<file path="config.mk">
export PLATFORM = ihp-sg13g2
export DESIGN_NAME = ast_skew_feeder_flat
export DESIGN_NICKNAME = d
export VERILOG_FILES = /design/src/rtl/ast_skew_feeder_pkg.sv /design/src/rtl/ast_skew_feeder_if.sv /design/src/rtl/ast_skew_feeder_delay.sv /design/src/rtl/ast_skew_feeder.sv /design/src/flat_wrapper.sv
export SDC_FILE = /design/constraint.sdc
export NUM_CORES = 2
export LEC_CHECK = 0
export BUFFER_PORTS_ARGS = -buffer_cell sg13g2_buf_2
export CAP_MARGIN = 10
export CORE_MARGIN = 20
export CORE_UTILIZATION = 45
export DETAILED_ROUTE_END_ITERATION = 16
export GPL_TIMING_DRIVEN = 0
export PLACE_DENSITY = 0.63
export SLEW_MARGIN = 10
export SYNTH_ARGS = -nofsm -noshare
export SYNTH_HDL_FRONTEND = slang
export SYNTH_SLANG_ARGS = --single-unit
</file>
<file path="constraint.sdc">
create_clock -name clk -period 5.4 [get_ports clk]
set_clock_uncertainty 0.05 [all_clocks]
set_input_delay 0.27 -clock clk [delete_from_list [all_inputs] [get_ports clk]]
set_output_delay 0.27 -clock clk [all_outputs]
set_load 0.1 [all_outputs]
</file>
<file path="src/rtl/ast_skew_feeder_pkg.sv">
`timescale 1ns/1ps
`default_nettype none
// +--------------------------------------------------------------------------+
// | Package  : ast_feeder_pkg                                                |
// | Purpose  : Shared types and constants for the systolic operand feeder.   |
// | Revision : 1.0  initial release                                          |
// +--------------------------------------------------------------------------+
package ast_feeder_pkg;

    localparam int c_size      = 4;
    localparam int c_datawidth = 14;
    localparam int c_depth     = 16;

    typedef enum logic [1:0] {
        IDLE   = 2'd0,
        CLEAR  = 2'd1,
        STREAM = 2'd2,
        DONE   = 2'd3
    } feeder_state_t;

    typedef logic [c_datawidth-1:0] operand_t;

    typedef struct {
        operand_t a[c_size];
        operand_t b[c_size];
    } slice_t;

    // Must cover both the slice count and the longest stream index K+2*SIZE-3.
    function automatic int feeder_cnt_width(input int depth, input int size);
        return $clog2(depth + 2 * size);
    endfunction

endpackage
`default_nettype wire

</file>
<file path="src/rtl/ast_skew_feeder_if.sv">
`timescale 1ns/1ps
`default_nettype none
// +--------------------------------------------------------------------------+
// | Interface : ast_skew_feeder_if                                           |
// | Purpose   : Slice write channel from the operand loader into the feeder. |
// | Revision  : 1.0  initial release                                         |
// +--------------------------------------------------------------------------+
interface ast_skew_feeder_if #(
    parameter int SIZE      = ast_feeder_pkg::c_size,
    parameter int DATAWIDTH = ast_feeder_pkg::c_datawidth
);

    logic                           wr_valid;
    logic                           wr_ready;
    logic                           wr_last;
    logic [SIZE-1:0][DATAWIDTH-1:0] wr_a;
    logic [SIZE-1:0][DATAWIDTH-1:0] wr_b;

    modport master (
        output wr_valid,
        output wr_last,
        output wr_a,
        output wr_b,
        input  wr_ready
    );

    modport slave (
        input  wr_valid,
        input  wr_last,
        input  wr_a,
        input  wr_b,
        output wr_ready
    );

endinterface
`default_nettype wire

</file>
<file path="src/rtl/ast_skew_feeder_delay.sv">
`timescale 1ns/1ps
`default_nettype none
// +--------------------------------------------------------------------------+
// | Module   : ast_skew_delay                                                |
// | Purpose  : Single-lane shift register providing the diagonal skew.       |
// | Revision : 1.0  initial release                                          |
// +--------------------------------------------------------------------------+
module ast_skew_delay #(
    parameter int DELAY = 0,
    parameter int WIDTH = 14
) (
    input  logic             clk,
    input  logic             rst,
    input  logic             clr,
    input  logic [WIDTH-1:0] din,
    output logic [WIDTH-1:0] dout
);

    generate
        if (DELAY == 0) begin : g_pass
            // Lane 0 sees the already-registered feed directly.
            logic w_unused;
            assign w_unused = clk ^ rst ^ clr;
            assign dout     = din;
        end else begin : g_shift
            logic [WIDTH-1:0] r_pipe [DELAY];

            always_ff @(posedge clk) begin
                if (rst || clr) begin
                    for (int n = 0; n < DELAY; n++) begin
                        r_pipe[n] <= '0;
                    end
                end else begin
                    r_pipe[0] <= din;
                    for (int n = 1; n < DELAY; n++) begin
                        r_pipe[n] <= r_pipe[n-1];
                    end
                end
            end

            assign dout = r_pipe[DELAY-1];
        end
    endgenerate

endmodule
`default_nettype wire

</file>
<file path="src/rtl/ast_skew_feeder.sv">
`timescale 1ns/1ps
`default_nettype none
// +--------------------------------------------------------------------------+
// | Module   : ast_skew_feeder                                               |
// | Purpose  : Buffers K operand slices and streams them diagonally skewed   |
// |            into a SIZE x SIZE systolic array with load/mult/acc control. |
// |            Define AST_FEEDER_PERF_EN to add the run_count output.        |
// | Revision : 1.0  initial release                                          |
// +--------------------------------------------------------------------------+
module ast_skew_feeder
    import ast_feeder_pkg::*;
#(
    parameter int SIZE      = c_size,
    parameter int DATAWIDTH = c_datawidth,
    parameter int DEPTH     = c_depth
) (
    input  logic                           clk,
    input  logic                           reset,
    ast_skew_feeder_if.slave               wr,
    output logic [SIZE-1:0][DATAWIDTH-1:0] a_out,
    output logic [SIZE-1:0][DATAWIDTH-1:0] b_out,
    output logic                           load_en,
    output logic                           mult_en,
    output logic                           acc_en,
    output logic                           busy,
    output logic                           done
`ifdef AST_FEEDER_PERF_EN
    ,
    output logic [15:0]                    run_count
`endif
);

    localparam int c_cw = feeder_cnt_width(DEPTH, SIZE);
    localparam int c_iw = (DEPTH > 1) ? $clog2(DEPTH) : 1;
    localparam logic [c_cw-1:0] c_one        = c_cw'(1);
    localparam logic [c_cw-1:0] c_depth_cnt  = c_cw'(DEPTH);
    localparam logic [c_cw-1:0] c_last_slice = c_cw'(DEPTH - 1);
    localparam logic [c_cw-1:0] c_flush      = c_cw'(2 * SIZE - 2);

    feeder_state_t r_state;
    feeder_state_t w_state_nxt;

    logic [c_cw-1:0] r_k;
    logic [c_cw-1:0] w_k_nxt;
    logic [c_cw-1:0] r_t;
    logic [c_cw-1:0] w_t_nxt;
    logic [c_cw-1:0] w_len;
    logic [c_cw-1:0] w_rd_idx;
    logic            w_rd_sel;
    logic            w_rd_hit;
    logic            w_accept;
    logic            w_lane_clr;

    logic [SIZE-1:0][DATAWIDTH-1:0] r_mem_a [DEPTH];
    logic [SIZE-1:0][DATAWIDTH-1:0] r_mem_b [DEPTH];
    logic [SIZE-1:0][DATAWIDTH-1:0] r_feed_a;
    logic [SIZE-1:0][DATAWIDTH-1:0] r_feed_b;

    logic r_wr_ready;
    logic r_load_en;
    logic r_mult_en;
    logic r_acc_en;
    logic r_busy;
    logic r_done;

    assign w_len = r_k + c_flush;

    always_comb begin
        w_state_nxt = r_state;
        w_k_nxt     = r_k;
        w_t_nxt     = r_t;
        w_accept    = 1'b0;
        w_rd_sel    = 1'b0;
        w_rd_idx    = '0;
        case (r_state)
            IDLE: begin
                if (wr.wr_valid && r_wr_ready) begin
                    w_accept = 1'b1;
                    w_k_nxt  = r_k + c_one;
                    if (wr.wr_last || (r_k == c_last_slice)) begin
                        w_state_nxt = CLEAR;
                    end
                end
            end
            CLEAR: begin
                // Pre-load slice 0 so lane 0 shows it on the first stream cycle.
                w_state_nxt = STREAM;
                w_t_nxt     = '0;
                w_rd_sel    = 1'b1;
            end
            STREAM: begin
                if (r_t == (w_len - c_one)) begin
                    w_state_nxt = DONE;
                end else begin
                    w_t_nxt  = r_t + c_one;
                    w_rd_sel = 1'b1;
                    w_rd_idx = r_t + c_one;
                end
            end
            DONE: begin
                w_state_nxt = IDLE;
                w_k_nxt     = '0;
                w_t_nxt     = '0;
            end
            default: begin
                w_state_nxt = IDLE;
            end
        endcase
        // Indices at or beyond K feed the trailing flush zeros.
        w_rd_hit = w_rd_sel && (w_rd_idx < r_k);
    end

    always_ff @(posedge clk) begin
        if (reset) begin
            r_state <= IDLE;
        end else begin
            r_state <= w_state_nxt;
        end
    end

    always_ff @(posedge clk) begin
        if (reset) begin
            r_k        <= '0;
            r_t        <= '0;
            r_wr_ready <= 1'b1;
            r_load_en  <= 1'b0;
            r_mult_en  <= 1'b0;
            r_acc_en   <= 1'b0;
            r_busy     <= 1'b0;
            r_done     <= 1'b0;
            r_feed_a   <= '0;
            r_feed_b   <= '0;
        end else begin
            r_k        <= w_k_nxt;
            r_t        <= w_t_nxt;
            r_wr_ready <= (w_state_nxt == IDLE) && (w_k_nxt < c_depth_cnt);
            r_load_en  <= (w_state_nxt == CLEAR);
            r_mult_en  <= (w_state_nxt == STREAM);
            r_acc_en   <= (w_state_nxt == STREAM);
            r_busy     <= (w_state_nxt != IDLE);
            r_done     <= (w_state_nxt == DONE);
            if (w_rd_hit) begin
                r_feed_a <= r_mem_a[w_rd_idx[c_iw-1:0]];
                r_feed_b <= r_mem_b[w_rd_idx[c_iw-1:0]];
            end else begin
                r_feed_a <= '0;
                r_feed_b <= '0;
            end
        end
    end

    always_ff @(posedge clk) begin
        if (w_accept) begin
            r_mem_a[r_k[c_iw-1:0]] <= wr.wr_a;
            r_mem_b[r_k[c_iw-1:0]] <= wr.wr_b;
        end
    end

    // Delay lines only shift while streaming; any other state holds them at zero.
    assign w_lane_clr = (r_state != STREAM);

    generate
        for (genvar gi = 0; gi < SIZE; gi++) begin : g_lane
            logic [DATAWIDTH-1:0] w_a_dly;
            logic [DATAWIDTH-1:0] w_b_dly;

            ast_skew_delay #(
                .DELAY (gi),
                .WIDTH (DATAWIDTH)
            ) u_dly_a (
                .clk  (clk),
                .rst  (reset),
                .clr  (w_lane_clr),
                .din  (r_feed_a[gi]),
                .dout (w_a_dly)
            );

            ast_skew_delay #(
                .DELAY (gi),
                .WIDTH (DATAWIDTH)
            ) u_dly_b (
                .clk  (clk),
                .rst  (reset),
                .clr  (w_lane_clr),
                .din  (r_feed_b[gi]),
                .dout (w_b_dly)
            );

            assign a_out[gi] = w_a_dly;
            assign b_out[gi] = w_b_dly;
        end
    endgenerate

`ifdef AST_FEEDER_PERF_EN
    logic [15:0] r_run_count;

    always_ff @(posedge clk) begin
        if (reset) begin
            r_run_count <= '0;
        end else if ((w_state_nxt == DONE) && (r_run_count != 16'hFFFF)) begin
            r_run_count <= r_run_count + 16'd1;
        end
    end

    assign run_count = r_run_count;
`endif

    assign wr.wr_ready = r_wr_ready;
    assign load_en     = r_load_en;
    assign mult_en     = r_mult_en;
    assign acc_en      = r_acc_en;
    assign busy        = r_busy;
    assign done        = r_done;

endmodule
`default_nettype wire
</file>
<file path="src/flat_wrapper.sv">
// flat-port wrapper written by rule: the top's interface ports become plain ports
module ast_skew_feeder_flat import ast_feeder_pkg::*;
#(
    parameter int SIZE      = c_size,
    parameter int DATAWIDTH = c_datawidth,
    parameter int DEPTH     = c_depth
)
  (clk, reset, a_out, b_out, load_en, mult_en, acc_en, busy, done, wr_wr_valid, wr_wr_last, wr_wr_a, wr_wr_b, wr_wr_ready);
  ast_skew_feeder_if #(.SIZE(SIZE), .DATAWIDTH(DATAWIDTH)) wr_i ();
  input  logic clk;
  input  logic reset;
  output logic [SIZE-1:0][DATAWIDTH-1:0] a_out;
  output logic [SIZE-1:0][DATAWIDTH-1:0] b_out;
  output logic load_en;
  output logic mult_en;
  output logic acc_en;
  output logic busy;
  output logic done;
  input wire logic [$bits(wr_i.wr_valid)-1:0] wr_wr_valid;
  input wire logic [$bits(wr_i.wr_last)-1:0] wr_wr_last;
  input wire logic [$bits(wr_i.wr_a)-1:0] wr_wr_a;
  input wire logic [$bits(wr_i.wr_b)-1:0] wr_wr_b;
  output wire logic [$bits(wr_i.wr_ready)-1:0] wr_wr_ready;
  assign wr_i.wr_valid = wr_wr_valid;
  assign wr_i.wr_last = wr_wr_last;
  assign wr_i.wr_a = wr_wr_a;
  assign wr_i.wr_b = wr_wr_b;
  assign wr_wr_ready = wr_i.wr_ready;
  ast_skew_feeder #(.SIZE(SIZE), .DATAWIDTH(DATAWIDTH), .DEPTH(DEPTH)) u_core (.clk(clk), .reset(reset), .wr(wr_i), .a_out(a_out), .b_out(b_out), .load_en(load_en), .mult_en(mult_en), .acc_en(acc_en), .busy(busy), .done(done));
endmodule
</file>
==> flow_metrics.env <==
export IMPL_cts_tree="done"
export IMPL_gr_usage_all_layers_pct=15.5
export IMPL_rsz0062_at_grt="false"
export IMPL_ys_ff_latch=2089
export IMPL_synth_top_area_share_pct=59.6
export IMPL_slew_viol_final=0
export IMPL_clk_latency_ns=0.47
export IMPL_grt_pass1_vias=68700
export IMPL_synth_largest_area_cell="dfrbpq_1"
export IMPL_nets=10800
export IMPL_worstPathMaxFanout=8
export IMPL_setup_slack_ns=0.772
export IMPL_ios=234
export IMPL_max_freq_mhz=216
export IMPL_setup_tns_ns=0
export IMPL_switching_share_pct=16.8
export IMPL_synth_most_common_cell="mux2_1"
export IMPL_leakage_nw=11900
export IMPL_clk_path_buf_depth=4
export IMPL_maxSlewHeadroom_pct=63.6
export IMPL_use_metal4_pct=1.97
export IMPL_cp_end_kind="register"
export IMPL_fillers=19300
export IMPL_grt_pass1_wl_mm=709
export IMPL_cts_root_buffer="buf_16"
export IMPL_synth_area_leaders="dfrbpq_1 (60%), mux2_1 (23%), a221oi_1 (2.7%)"
export IMPL_tightest_slew_ns=0.912
export IMPL_seq_power_share_pct=57.1
export IMPL_drive_above_1_share_pct=8.79
export IMPL_drt_wl_total_mm=538
export IMPL_antenna_left=0
export IMPL_drt_initial_drc_count=5867
export IMPL_dieWidth_um=658
export IMPL_ys_warn_count=3
export IMPL_violations="fanout limit"
export IMPL_power_share_clock_pct=36.9
export IMPL_routedLengthmetal2_mm=243
export IMPL_synth_area_um2=172000
export IMPL_cts_resized_gates=0
export IMPL_hold_viol_final=0
export IMPL_drcViolationCount=0
export IMPL_metal3_usage_pct=26.3
export IMPL_start_kind="register"
export IMPL_power_w=0.0401
export IMPL_place_ws_ns=0.625
export IMPL_fanout_violations=1
export IMPL_power_switching_w=0.00675
export IMPL_yosys_top_cells_count="mux2_1 (2138), dfrbpq_1 (2089), o21ai_1 (484)"
export IMPL_outcome="finished, violations left"
export IMPL_synth_ff_type="dfrbpq_1"
export IMPL_drv_cap=0
export IMPL_timing_rr_start="u_core.r_state[1]"
export IMPL_worstHoldStart="u_core.g_lane[2].u_dly_a.g_shift.r_pipe[0][4]"
export IMPL_crit_start="u_core.r_state[1]"
export IMPL_pwr_share_comb_pct=6.0
export IMPL_htreeDepth=6
export IMPL_wire_per_inst_um=50.1
export IMPL_die_h_um=658
export IMPL_dpl_cell_count=10300
export IMPL_fin_cells=10700
export IMPL_cts_sinks=2089
export IMPL_setup_violations=0
export IMPL_place_congestion=0.498
export IMPL_synth_cell_types=34
export IMPL_grt_max_degree=17
export IMPL_worst_ep_required_time_ns=5.54
export IMPL_hp_class="register to register"
export IMPL_metal3_length_mm=250
export IMPL_vdd_ir_drop_max_v=0.00430
export IMPL_portBuffers=120
export IMPL_via_count=69400
export IMPL_nWellTaps=0
export IMPL_via_per_inst=6.46
export IMPL_period_minus_slack_ns=4.63
export IMPL_power_density_nw_per_um2=190
export IMPL_use_metal2_pct=34.0
export IMPL_antenna_found_initial=32
export IMPL_dp_hpwl_mm=428
export IMPL_core_area_um2=378000
export IMPL_syn_avg_cell_area_um2=23.1
export IMPL_rows=162
export IMPL_cts_made_buffers=343
export IMPL_seq_area_frac_synth_pct=59.6
export IMPL_dr_pass1_iters=5
export IMPL_route_metal4_wl_mm=39.9
export IMPL_internal_power_w=0.0334
export IMPL_die_area_um2=433000
export IMPL_area_growth_syn_to_layout_pct=22.7
export IMPL_syn_inst=7431
export IMPL_busiest_layer="Metal2"
export IMPL_grt_ovfl_total=0
export IMPL_path_class="register to register"
export IMPL_clk_pin_slew_ns=0.03
export IMPL_crit_arrival_ns=4.77
export IMPL_start_util_pct=45.4
export IMPL_period_share_pct=85.7
==> power groups by stage <==
| stage | clock network [W] | registers (W) | logic [W] |
|---|---|---|---|
| detailed placement | 0 | 0.0231 | 0.00225 |
| finish | 0.0148 | 0.0229 | 0.00241 |
| floorplan | 0 | 0.0229 | 0.00162 |
| global route | 0.0153 | 0.0230 | 0.00260 |
| global placement | 0 | 0.0230 | 0.00209 |
| CTS | 0.0147 | 0.0229 | 0.00234 |
==> timing repair <==
item / CTS / global route
setup buffers: 0 / 0
hold buffers: 113 / 0
hold endpoints to repair: 800 / 0
==> sequential cells by signal, indices dropped and copies added, names as in the netlist <==
signal	flops
u_core.busy	1
u_core.r_t	5
u_core.done	1
u_core.wr.wr_ready	1
u_core.r_mem_b	896
u_core.load_en	1
u_core.r_feed_a	56
u_core.g_lane.u_dly_a.g_shift.r_pipe	84
u_core.r_k	5
u_core.r_mem_a	896
u_core.g_lane.u_dly_b.g_shift.r_pipe	84
u_core.mult_en	1
u_core.r_state	2
u_core.r_feed_b	56
==> logic make-up (layout without fill, tap and decap cells) <==
family,count (synthesis),in the layout,share of synthesized area (%)
simple gates,1134,1134,5.51
other cells,1,2106,0.00422
xor+xnor,14,14,0.118
compound gates,1063,1063,6.78
buf+inv,992,2203,5.44
flops,2089,2089,59.6
mux,2138,2138,22.6
==> layout make-up <==
type	count	area, µm²	share of cell area, %
antenna	17	92.5	0.0439
sequential	2089	102000	48.5
tie	2089	15200	7.19
inverter	137	751	0.356
clock inverter	1	5.44	0.00258
buffer	855	8590	4.07
timing repair buffer	848	7400	3.51
clock buffer	362	16400	7.79
multi-input combinational	4349	60100	28.5
==> stage by stage <==
step | utilization (%) | instance area [µm²] | hold slack [ns]
after floorplan | - | 187000 | 0.194
after global placement | 49.7 | 188000 | 0.195
after detailed placement | 50.9 | 193000 | 0.196
after CTS | 55.8 | 211000 | 0.0619
after global routing | 55.8 | 211000 | 0.107
final | 55.8 | 211000 | 0.195
==> worst paths after layout <==
path | endpoint | slack, ns | cells past startpoint
hold reg to reg | u_core.g_lane[2].u_dly_a.g_shift.r_pipe[0][18] | 0.20 | 1
setup / recovery | u_core.r_feed_b[55] | 0.77 | 17
setup reg to reg | u_core.r_feed_b[55] | 0.77 | 17
hold / removal | u_core.g_lane[2].u_dly_a.g_shift.r_pipe[0][18] | 0.20 | 1
==> layer usage <==
layer,up-vias,part of all wire [%]
Metal1,32400,-
Metal2,33500,45
Metal3,3256,46
Metal4,213,7.4
Metal5,-,0.96
==> layout by cell type, fill, tap and decap left out, types with 52 or more instances in the layout <==
cell	n
mux2_1	2138
dfrbpq_1	2089
tiehi	2089
buf_1	1019
o21ai_1	484
nor2_1	454
buf_2	404
buf_16	365
a221oi_1	314
and2_1	224
nor3_1	181
a21oi_1	161
nand2b_1	152
inv_1	137
dlygate4sd3_1	113
buf_4	102
buf_8	62
nand2_1	52
==> critical path, cell delays in order, from the launching register on <==
cell,delay (ns)
dfrbpq_1,0.18
buf_8,0.08
buf_1,0.14
nor2b_1,0.11
buf_2,0.10
nand2b_2,0.05
buf_8,0.07
buf_1,0.36
buf_4,0.28
buf_1,0.44
buf_2,0.29
buf_1,0.48
buf_1,0.42
buf_1,0.43
nor3_1,0.10
nor4_1,0.17
a22oi_1,0.10
a221oi_1,0.49
Power figures use the tool's default switching activity.
